### src/rtl/soft_body_sequencer.sv
// soft_body_sequencer: per-frame scheduler sharing one soft-body updater across NUM_BODIES bodies.
module soft_body_sequencer #(
  parameter int NUM_BODIES = 3,
  parameter int NUM_NODES = 4,
  parameter int POSITION_SIZE = 16,
  parameter int VELOCITY_SIZE = 16
) (
  input  logic clk_in,
  input  logic rst_in,
  input  logic [NUM_BODIES*NUM_NODES*POSITION_SIZE-1:0] init_x,
  input  logic [NUM_BODIES*NUM_NODES*POSITION_SIZE-1:0] init_y,
  input  logic begin_update,
  input  logic [NUM_BODIES-1:0] enable_mask,
  output logic upd_start,
  output logic [$clog2(NUM_BODIES):0] upd_body,
  output logic [NUM_NODES*POSITION_SIZE-1:0] upd_nodes_x,
  output logic [NUM_NODES*POSITION_SIZE-1:0] upd_nodes_y,
  output logic [NUM_NODES*VELOCITY_SIZE-1:0] upd_vel_x,
  output logic [NUM_NODES*VELOCITY_SIZE-1:0] upd_vel_y,
  input  logic node_valid_in,
  input  logic [POSITION_SIZE-1:0] node_x_in,
  input  logic [POSITION_SIZE-1:0] node_y_in,
  input  logic vel_valid_in,
  input  logic [VELOCITY_SIZE-1:0] vel_x_in,
  input  logic [VELOCITY_SIZE-1:0] vel_y_in,
  input  logic result_in,
  input  logic [$clog2(NUM_BODIES):0] rd_body,
  input  logic [$clog2(NUM_NODES):0] rd_node,
  output logic [POSITION_SIZE-1:0] rd_x,
  output logic [POSITION_SIZE-1:0] rd_y,
  output logic busy,
  output logic frame_done,
  output logic overrun,
  output logic count_error
);
  localparam int BW = $clog2(NUM_BODIES) + 1;
  localparam int NW = $clog2(NUM_NODES) + 1;
  localparam int PS = POSITION_SIZE;
  localparam int VS = VELOCITY_SIZE;
  typedef enum logic [2:0] {IDLE, SEEK, LAUNCH, WAIT, FINISH} state_t;
  state_t state;
  logic [NUM_BODIES-1:0] mask_q;
  logic [BW-1:0] cur;
  logic [NW-1:0] node_cnt, vel_cnt, node_next, vel_next;
  logic [PS-1:0] pos_x [NUM_BODIES][NUM_NODES];
  logic [PS-1:0] pos_y [NUM_BODIES][NUM_NODES];
  logic [VS-1:0] vel_x [NUM_BODIES][NUM_NODES];
  logic [VS-1:0] vel_y [NUM_BODIES][NUM_NODES];
  logic [PS-1:0] rd_x_nxt, rd_y_nxt;
  logic node_ok, vel_ok, cur_en;
  assign node_ok = node_valid_in && node_cnt != NW'(NUM_NODES);
  assign vel_ok = vel_valid_in && vel_cnt != NW'(NUM_NODES);
  assign node_next = node_cnt + NW'(node_ok);
  assign vel_next = vel_cnt + NW'(vel_ok);
  assign cur_en = |(mask_q & (NUM_BODIES'(1) << cur));
  always_comb begin
    upd_nodes_x = '0;
    upd_nodes_y = '0;
    upd_vel_x = '0;
    upd_vel_y = '0;
    rd_x_nxt = '0;
    rd_y_nxt = '0;
    for (int b = 0; b < NUM_BODIES; b++)
      for (int n = 0; n < NUM_NODES; n++) begin
        if (upd_body == BW'(b)) begin
          upd_nodes_x[n*PS +: PS] = pos_x[b][n];
          upd_nodes_y[n*PS +: PS] = pos_y[b][n];
          upd_vel_x[n*VS +: VS] = vel_x[b][n];
          upd_vel_y[n*VS +: VS] = vel_y[b][n];
        end
        if (rd_body == BW'(b) && rd_node == NW'(n)) begin
          rd_x_nxt = pos_x[b][n];
          rd_y_nxt = pos_y[b][n];
        end
      end
  end
  always_ff @(posedge clk_in) begin
    if (rst_in) begin
      state <= IDLE;
      mask_q <= '0;
      cur <= '0;
      node_cnt <= '0;
      vel_cnt <= '0;
      upd_start <= 1'b0;
      upd_body <= '0;
      frame_done <= 1'b0;
      busy <= 1'b0;
      overrun <= 1'b0;
      count_error <= 1'b0;
      rd_x <= '0;
      rd_y <= '0;
      for (int b = 0; b < NUM_BODIES; b++)
        for (int n = 0; n < NUM_NODES; n++) begin
          pos_x[b][n] <= init_x[(b*NUM_NODES+n)*PS +: PS];
          pos_y[b][n] <= init_y[(b*NUM_NODES+n)*PS +: PS];
          vel_x[b][n] <= '0;
          vel_y[b][n] <= '0;
        end
    end else begin
      rd_x <= rd_x_nxt;
      rd_y <= rd_y_nxt;
      upd_start <= 1'b0;
      frame_done <= 1'b0;
      if (begin_update && state != IDLE) overrun <= 1'b1;
      case (state)
        IDLE:
          if (begin_update) begin
            mask_q <= enable_mask;
            cur <= '0;
            busy <= 1'b1;
            state <= SEEK;
          end
        SEEK:
          if (cur == BW'(NUM_BODIES)) begin
            frame_done <= 1'b1;
            state <= FINISH;
          end else if (!cur_en) begin
            cur <= cur + 1'b1;
          end else begin
            upd_start <= 1'b1;
            upd_body <= cur;
            state <= LAUNCH;
          end
        LAUNCH: begin
          node_cnt <= '0;
          vel_cnt <= '0;
          state <= WAIT;
        end
        WAIT: begin
          node_cnt <= node_next;
          vel_cnt <= vel_next;
          for (int b = 0; b < NUM_BODIES; b++)
            for (int n = 0; n < NUM_NODES; n++)
              if (cur == BW'(b)) begin
                if (node_ok && node_cnt == NW'(n)) begin
                  pos_x[b][n] <= node_x_in;
                  pos_y[b][n] <= node_y_in;
                end
                if (vel_ok && vel_cnt == NW'(n)) begin
                  vel_x[b][n] <= vel_x_in;
                  vel_y[b][n] <= vel_y_in;
                end
              end
          if (result_in) begin
            if (node_next != NW'(NUM_NODES) || vel_next != NW'(NUM_NODES)) count_error <= 1'b1;
            cur <= cur + 1'b1;
            state <= SEEK;
          end
        end
        FINISH: begin
          busy <= 1'b0;
          state <= IDLE;
        end
        default: state <= IDLE;
      endcase
    end
  end
endmodule

### config.mk
export PLATFORM = asap7
export DESIGN_NAME = soft_body_sequencer
export DESIGN_NICKNAME = d
export VERILOG_FILES = /design/src/rtl/soft_body_sequencer.sv
export SDC_FILE = /design/constraint.sdc
export NUM_CORES = 1
export LEC_CHECK = 0
export BUFFER_PORTS_ARGS = -buffer_cell BUFx4_ASAP7_75t_R
export CAP_MARGIN = 20
export CORE_MARGIN = 1
export CORE_UTILIZATION = 48
export CORNER = BC
export CTS_CLUSTER_DIAMETER = 10
export DETAILED_ROUTE_END_ITERATION = 7
export GPL_TIMING_DRIVEN = 0
export HOLD_SLACK_MARGIN = 3.0
export PLACE_DENSITY = 0.67
export RECOVER_POWER = 25
export REMOVE_ABC_BUFFERS = 1
export SYNTH_ARGS = -nofsm -noshare
export SYNTH_HDL_FRONTEND = slang
export SYNTH_SLANG_ARGS = --single-unit
### constraint.sdc
# times in ps, capacitances in fF
create_clock -name clk_in -period 270 [get_ports clk_in]
set_input_delay 54 -clock clk_in [delete_from_list [all_inputs] [get_ports clk_in]]
set_output_delay 54 -clock clk_in [all_outputs]
set_load 5 [all_outputs]
==> results of run 1 <==
==> synth_stat cells (all sizes together) <==
master	number
AND5	3
NAND2	189
AOI21	35
AO32	134
AND3	55
AOI221	1
OAI22	17
OA22	171
AO21	236
DFFHQN	823
AND2	101
OR3	18
OAI21	383
INV	296
OA211	243
NOR2	485
OR5	1
BUF	521
OR4	8
OA222	15
AOI22	1
AO22	1
AND4	19
OA21	565
OR2	50
AO221	284
==> state kept, by name (all words and copies together) (netlist names) <==
| name | count |
|---|---|
| upd_start | 1 |
| vel_y | 192 |
| cur | 3 |
| rd_x | 16 |
| vel_x | 192 |
| node_cnt | 3 |
| upd_body | 3 |
| frame_done | 1 |
| overrun | 1 |
| busy | 1 |
| vel_cnt | 3 |
| pos_y | 192 |
| state | 3 |
| pos_x | 192 |
| count_error | 1 |
| rd_y | 16 |
| mask_q | 3 |
==> tightest hold or removal path, stage by stage <==
cell	delay (ps)
BUFx2_ASAP7_75t_R	10
BUFx4_ASAP7_75t_R	22
OA21x2_ASAP7_75t_R	18
==> cells by family (layout without fill, tap and decap cells) <==
logic type / after synthesis / after routing / share of synthesized area, %
and+or+nand+nor: 929 / 948 / 13.4
DFF: 823 / 823 / 38.6
buffers and inverters: 817 / 2249 / 8.88
AOI/OAI and AO/OA: 2086 / 2086 / 39.1
==> what timing repair did <==
| action | 4_1_cts | 5_1_grt |
|---|---|---|
| cloned | 39 | 57 |
| resized for setup | 485 | 211 |
| pin swaps | 77 | 71 |
| hold endpoints to repair | 775 | 1 |
| setup buffers | 49 | 126 |
| hold buffers | 761 | 1 |
| endpoints found under the setup margin | 884 | 1017 |
==> per-stage QoR <==
stage	hold WS, ps	instances	area, um^2
after floorplan	44.0	4134	579
after global placement	45.1	5223	666
after detailed placement	45.3	5320	694
after CTS	3.02	6255	798
after global routing	3.43	6437	825
final	7.78	6437	825
==> layer usage <==
metal  global-route usage, %  routed length, um  part of all wire, %  vias up
M1                         -                  -                    -    19600
M2                      41.9               7780                   31    31100
M6                         0                 28                 0.11        4
M4                      8.38               4580                   18      986
M3                      36.8              11500                   46     6515
M5                      5.22               1270                  5.1       44
M7                    0.0577                 11                0.044        -
==> worst paths after layout <==
check	from	slack, ps	cells after the start	end
max	rst_in	-142	8	pos_y[0][53]$_DFFE_PP_
min	vel_y_in[5]	8	3	vel_y[0][181]$_SDFFCE_PN0P_
max reg2reg	state[1]$_SDFFE_PP0P_	-128	6	pos_y[0][53]$_DFFE_PP_
min reg2reg	vel_x[0][45]$_SDFFCE_PN0P_	45	2	vel_x[0][45]$_SDFFCE_PN0P_
==> power by group <==
group / internal (mW) / leakage [nW] / total (mW) / switching [mW]
Sequential: 4.82 / 132 / 5.05 / 0.224
Clock: 2.06 / 20.4 / 3.91 / 1.86
Combinational: 1.93 / 451 / 3.60 / 1.66
Total: 8.81 / 604 / 12.6 / 3.75
==> cell type report <==
class                      instances  area [um^2]
fill                            6256          455
multi-input combinational       3034          335
sequential                       823          240
timing repair buffer            1863          204
clock buffer                      74         19.3
inverter                         296         14.0
tap                              331         9.65
clock inverter                    12         2.92
timing repair inverter             4        0.467
==> results.md, run 1 <==
Run status:
- The flow ran to the end, but the final reports show violations.
- The checks that failed: slew limit, setup timing.

Yosys:
- The gate count of the mapped netlist is 4655.
- The mean cell area of the mapped netlist is ~0.13 um^2.
- Yosys attributes the largest share of cell area to DFFHQNx1_ASAP7_75t_R (39%), OA21x2_ASAP7_75t_R (9.3%), OAI21x1_ASAP7_75t_R (7.2%).
- The share of Yosys cell area claimed by the top area cell type is 38.6%.
- After synthesis the cells add up to roughly 620 um^2.
- The cell taking the most area after synthesis is DFFHQNx1_ASAP7_75t_R.
- Counting flops and latches in the post-synthesis netlist gives 823.
- The number of synthesis warnings is 5.
- The share of the Yosys chip area taken by registers is between 30% and 40%.
- The number of different library cells used by synthesis comes to 34.

Timing:
- The number of max-slew violations in the final report is 179.
- In the post-route analysis, the smallest setup slack over all paths is -142 ps.
- The measured slew at the worst slew-check pin is 412 ps.
- The setup TNS is -56427 ps.
- For the finished layout, the period the worst path requires is just over 400 ps.
- The hold violation count in the final report is 0.
- Between clock sinks in the finished design, the worst skew comes to 11.9 ps.
- The tightest slew margin relative to the limit is -28.7%.
- In the finished design, the share of the clock period the worst path needs comes to 153%.
- The final setup violation count is slightly below 1000.
- For this run, the top clock speed supported by timing is 2430 MHz.
- Setup repair after global routing could not meet its margin everywhere.

Setup path:
- The endpoint required time on the critical path is roughly 340 ps.
- The critical path class is input port to register.
- The delay contributed by the slowest stage of the critical path is slightly above 100 ps.
- The critical path contains buffers and inverters numbering 2 combined.
- The critical path arrival is 485 ps.
- STA classifies the critical path startpoint as an input port.
- The most frequent cell on the critical path is NOR2x1_ASAP7_75t_R.
- The signal on the critical path passes through BUFx12 -> BUFx2 -> NOR2x1 -> AND5x2 -> AND3x2 -> OR2x2 -> NOR2x1 -> AO221x1.
- The cell family contributing the most delay on the critical path is simple AND/OR/NAND/NOR gates.
- STA classifies the critical path endpoint as a register.
- The slowest stage cell on the critical path is OR2x2_ASAP7_75t_R.
- The highest net fanout along the worst path is 75.

Route:
- The detail route stage leaves a number of antenna-violating nets equal to 0.
- Across all layers, the routed design uses 58300 vias.
- The detailed-route wire length per cell is approximately 3.9 um.
- The violation count after the first detailed-routing iteration is 2058.
- The number of design rule violations left after detail routing is 0.
- The first TritonRoute pass finished after 6 iterations.
- The detailed-route vias per instance is 9.05.
- The total detailed-routing wirelength is 25.2 mm.

Worst hold path:
- The path category of the worst min-delay check is input port to register.

Cells and area:
- In the layout the commonest cells are DFFHQNx1_ASAP7_75t_R (812), BUFx2_ASAP7_75t_R (774), BUFx4_ASAP7_75t_R (572).
- The net total in the final layout is about 6500.
- The library cell used most frequently in the layout, excluding fill and tap cells, is DFFHQNx1_ASAP7_75t_R.
- Cells fill 64.5% of the core in the end.
- The number of antenna diodes in the final layout is 0.
- Of the cells placed in the final design, the portion with a size suffix greater than 1 is 53.1%.
- The area growth from synthesis to layout is 32.8%.

Place:
- The final weighted congestion of routability-driven global placement is 0.611.
- Timing analysis after detailed placement gives a worst setup slack of -244 ps.
- After legalization and detailed placement, the total HPWL measured roughly 15 mm.
- Buffers placed on the I/O ports in this run total 758.

Pwr:
- The power density relative to cell area is about 15000 mW/mm^2.
- The worst-case IR drop observed on VDD is 0.00847 V.
- The analysis attributes to cell leakage a power of 604 nW.
- The completed layout was analyzed and its total power is 12.6 mW.

GRT:
- The total congestion overflow after global routing is 0.
- Global routing used 18.8% of the available tracks across all layers.
- Entering global routing, the biggest net connects 188 pins.
- The first global-routing pass estimated 32.5 mm of wire.
- The via count of the first global-routing pass is 48000.

Clock tree:
- The number of clock buffers inserted by TritonCTS is 49.
- The largest buffer count on any clock path is 3.
- The clock tree synthesis step divided the H-tree into 2 levels.
- The clock net sink count is 823.
- TritonCTS built the clock tree.
- The clock latency of the later-clocked register in the worst-skew pair is 88 ps.
- After clock tree synthesis, the clock-pin slew on the worst setup and hold paths is 21 ps.
- The cell at the root of the clock tree is BUFx8_ASAP7_75t_R.

Floorplanning:
- During I/O placement, the number of pins put on the boundary was 759.
- The area enclosed by the die boundary is 0.00144 mm^2.
- The core region area is 0.00128 mm^2.
- Once the floorplan was initialized, standard cells occupied between 40% and 50% of the core.
- The floorplan has ~130 rows.
- From left edge to right edge, the die measures 38.0 um.
- The die is around 38 um tall.

Job:
- Across the run, the number of max-cap violations was 0.
Power figures use the tool's default switching activity.
==> inputs of run 2 (changes only) <==
--- a/config.mk
+++ b/config.mk
@@ -7,6 +7,7 @@
 export LEC_CHECK = 0
 export BUFFER_PORTS_ARGS = -buffer_cell BUFx4_ASAP7_75t_R
 export CAP_MARGIN = 20
+export CORE_ASPECT_RATIO = 0.6
 export CORE_MARGIN = 1
 export CORE_UTILIZATION = 48
 export CORNER = BC
==> run 2 against run 1 <==
The run still ends with slew limit, setup timing unresolved. Die area rose by 0.33%. Count of clock-buffer cells in the layout is 12 lower. Setup slack better by 45 ps. Sequential cell count stayed put. First-iteration DRC count down 7.2%. Sequential share of layout area fell by 0.41 points. Combinational power is 5% higher. Critical path depth up 1. Clock power increased by 10%. Total power increased by 4.6%. Clock skew fell by 1.2 ps. Largest cell class unchanged. Highest routed layer unchanged.
==> results.md, run 2 (synthesis results as in run 1) <==
Cells and area:
- The area growth from synthesis to layout is 34.6%.
- The library cells used most frequently in the layout, excluding fill and tap cells, are DFFHQNx1_ASAP7_75t_R (815), OA21x2_ASAP7_75t_R (565), BUFx4_ASAP7_75t_R (507).
- The diode insertion count for antenna repair is 0.
- The combined area of the multi-input logic cells is 339 um^2.
- The net total in the final layout is around 6400.
- The count of placed standard cells in the final layout, fillers left out is 6186.
- The number of inserted filler cells in the final layout is 6049.
- Registers take 240 um^2.
- The library cell used most frequently in the layout, excluding fill and tap cells, is DFFHQNx1_ASAP7_75t_R.
- The post-route netlist has 52.4% of its cells at a drive strength greater than 1.

Pwr:
- Internal power comes to around 9.4 mW.
- Summed over all nets, the switching power comes to ~3.7 mW.
- In this run the static leakage power is 650 nW.
- The power density relative to cell area is 15700 mW/mm^2.
- IR analysis of the VDD net gives a maximum drop of just under 0.01 V.
- Of the total power, the clock network draws between 30% and 40%.
- The share of total power dissipated in combinational logic is between 20% and 30%.
- The fraction of power consumed by sequential logic is 38.4%.
- The switching share of power is approximately 28%.
- The completed layout was analyzed and its total power is 13.1 mW.

Floorplanning:
- The die is 48.4 um wide.
- The count of boundary I/O pins is 759.
- The effective utilization at floorplan is 48.6%.
- The core region is 0.00128 mm^2.
- The die outline height is 29.9 um.
- The area enclosed by the die boundary is ~0.0014 mm^2.
- After floorplanning, the core was divided into 102 placement rows.

Timing:
- The minimum clock period is 367 ps.
- The final setup slack of the worst path is -97.5 ps.
- Static timing analysis puts the maximum clock frequency at 2720 MHz.
- Setup repair after global routing could not meet its margin everywhere.
- For the final database, setup skew stands at 10.7 ps.
- The hold violation count in the final report is 0.
- The measured slew at the worst slew-check pin is 337 ps.
- The number of max-slew violations in the final report is between 60 and 70.
- Setup violations remaining at the end of the flow were counted as 704.
- The fraction of the cycle the final worst path needs is 136%.
- In this run the tightest slew margin relative to its limit is -5.18%.

Worst hold path:
- The hold path depth is 3.
- The startpoint identified for the worst hold timing path is init_x[182].
- The path category of the worst min-delay check is input port to register.
- The end point of the most critical hold path is pos_x[0][134]$_DFFE_PP_.

Route:
- Detailed routing inserted a total of around 59000 vias.
- For this block, the routed nets add up to around 26 mm of wire.
- After detailed routing, the number of remaining DRC violations is 0.
- Using the TritonRoute via totals, the vias-per-cell ratio works out to roughly 9.5.
- After detailed routing, the wire length on M2 is 8.04 mm.
- The routed length on M4 is about 5.3 mm.
- The post-route antenna net violation count is 0.
- Wire segments on M3 add up to between 10 and 15 mm in the final route.
- After the first detailed-routing iteration, the DRC count stood at 1910.
- The number of detailed-route iterations in the first pass is 6.
- The detailed-route wire length per cell is 4.22 um.

Clock tree:
- The clock latency of the later-clocked register in the worst-skew pair is approximately 75 ps.
- Clock-pin slew was measured on the worst setup and hold paths at around 20 ps.
- The CTS tree is done.
- The maximum level of the CTS H-tree is 2.
- The clock passes through at most 3 buffers.
- The tree is rooted in a BUFx16f_ASAP7_75t_R.
- CTS saw 823 sinks.
- Counting the buffers created by CTS gives just over 40.

Place:
- OpenSTA, run right after detailed placement, puts the worst setup slack at -297 ps.
- The number of instances in the placed design is 5244.
- The final weighted congestion of routability-driven global placement is 0.603.
- The post-DP HPWL is ~14 mm.
- The count of input and output buffers is 758.

Setup path:
- The delay contributed by the slowest stage of the critical path is 54 ps.
- The type of element launching the critical path is a register.
- For the worst flop-to-flop path, the logic depth is 6.
- The critical path in this run is classified as register to output port.
- The slowest stage cell on the critical path is DFFHQNx3_ASAP7_75t_R.
- The worst register-to-register path begins at cur[0]$_SDFFE_PP0P_.
- In this run the critical register-to-register path is captured at pos_y[0][84]$_DFFE_PP_.
- The setup slack of the most critical reg-to-reg path is -44 ps.
- Of all nets on the critical path, the largest fanout is 6.
- The endpoint required time on the critical path is 216 ps.
- The worst setup path is captured at an output port.
- The critical path arrival is 313 ps.
- The signal on the critical path passes through BUFx16f -> BUFx16f -> BUFx6f -> BUFx16f -> NAND2x2 -> BUFx6f -> OA22x2 -> NOR2x1 -> BUFx6f.

Run status:
- The checks that failed: slew limit, setup timing.
- The run finished, with violations left.

GRT:
- The pin count of the biggest net entering global routing is 179.
- The total congestion overflow after global routing is 0.
- The global router's overall resource usage is approximately 20%.
- The via count of the first global-routing pass came to 47800.
- The wire length of the first global-routing pass is 33.5 mm.

Job:
- The number of maximum-capacitance violations is 0.
run 2: changes by cell type in the layout (fill, tap and decap cells not counted), sizes merged:
| cell | before | now |
|---|---|---|
| INV | 304 | 307 |
| AND4 | 21 | 19 |
| CKINVDC | 8 | 4 |
| BUF | 1937 | 1761 |
| NAND2 | 191 | 194 |
run 2: per-stage QoR:
stage               cell area, um^2  setup TNS, ps  hold slack (ps)  utilization, %
global route                    836         -30965             5.06            65.5
CTS                             817         -31564             3.01            64.0
global placement                664       -1720650             45.1            52.0
floorplan                       579        -614113             44.0               -
detailed placement              693        -208225             45.2            54.2
finish                          836         -27358             7.74            65.5
run 2: worst max-delay path by stage:
| stage | startpoint | end | slack [ps] | depth (start not counted) |
|---|---|---|---|---|
| 2_1_floorplan | upd_body[1]$_SDFFE_PP0P_ | upd_vel_x[16] | -2289 | 3 |
| 3_3_place_gp | upd_body[1]$_SDFFE_PP0P_ | upd_vel_x[22] | -3978 | 4 |
| 3_5_place_dp | rst_in | pos_x[0][79]$_DFFE_PP_ | -297 | 8 |
| 4_1_cts | upd_body[0]$_SDFFE_PP0P_ | upd_vel_y[17] | -102 | 11 |
| 5_1_grt | upd_body[1]$_SDFFE_PP0P_ | upd_nodes_x[4] | -103 | 10 |
| 6_report | upd_body[0]$_SDFFE_PP0P_ | upd_nodes_x[4] | -97 | 9 |
run 2: what timing repair did:
item	4_1_cts	5_1_grt
pin swaps	307	146
resized for setup	981	139
gates cloned	125	46
setup buffers	153	115
hold buffers	452	1
hold endpoints to repair	687	2
setup endpoints to repair	1035	1028
run 2: cell type report:
class                   count  share of cell area [%]
well taps                 256                   0.893
repair inverters            6                  0.0906
multi-input cells        3035                    40.6
inverters                 296                    1.69
clock inverters             9                   0.132
clock buffers              62                    2.72
repair buffers           1699                    25.2
flip-flops and latches    823                    28.7
run 2: power groups by stage:
| stage | clock network [mW] | logic, mW | registers, mW |
|---|---|---|---|
| 2_1_floorplan | 0 | 1.98 | 5.22 |
| 4_1_cts | 4.27 | 3.67 | 5.04 |
| 3_5_place_dp | 0 | 2.79 | 5.18 |
| 3_3_place_gp | 0 | 3.26 | 5.28 |
| 6_report | 4.31 | 3.79 | 5.04 |
| 5_1_grt | 4.40 | 3.85 | 5.05 |
run 2: layer usage:
layer,track usage [%],part of all wire [%],vias to the layer above
M1,-,-,19200
M2,44.4,31,31100
M3,35.0,42,7011
M4,10.1,20,1351
M5,7.80,6.9,40
M6,0.141,0.16,10
M7,0,0.0038,-
run 2: critical path: cells and delay by family (launching register included):
kind | cells | cell delay [ps]
AND/OR/NAND/NOR | 2 | 38
flip-flops | 1 | 54
buffers and inverters | 6 | 107
AO/OA/AOI/OAI | 1 | 20
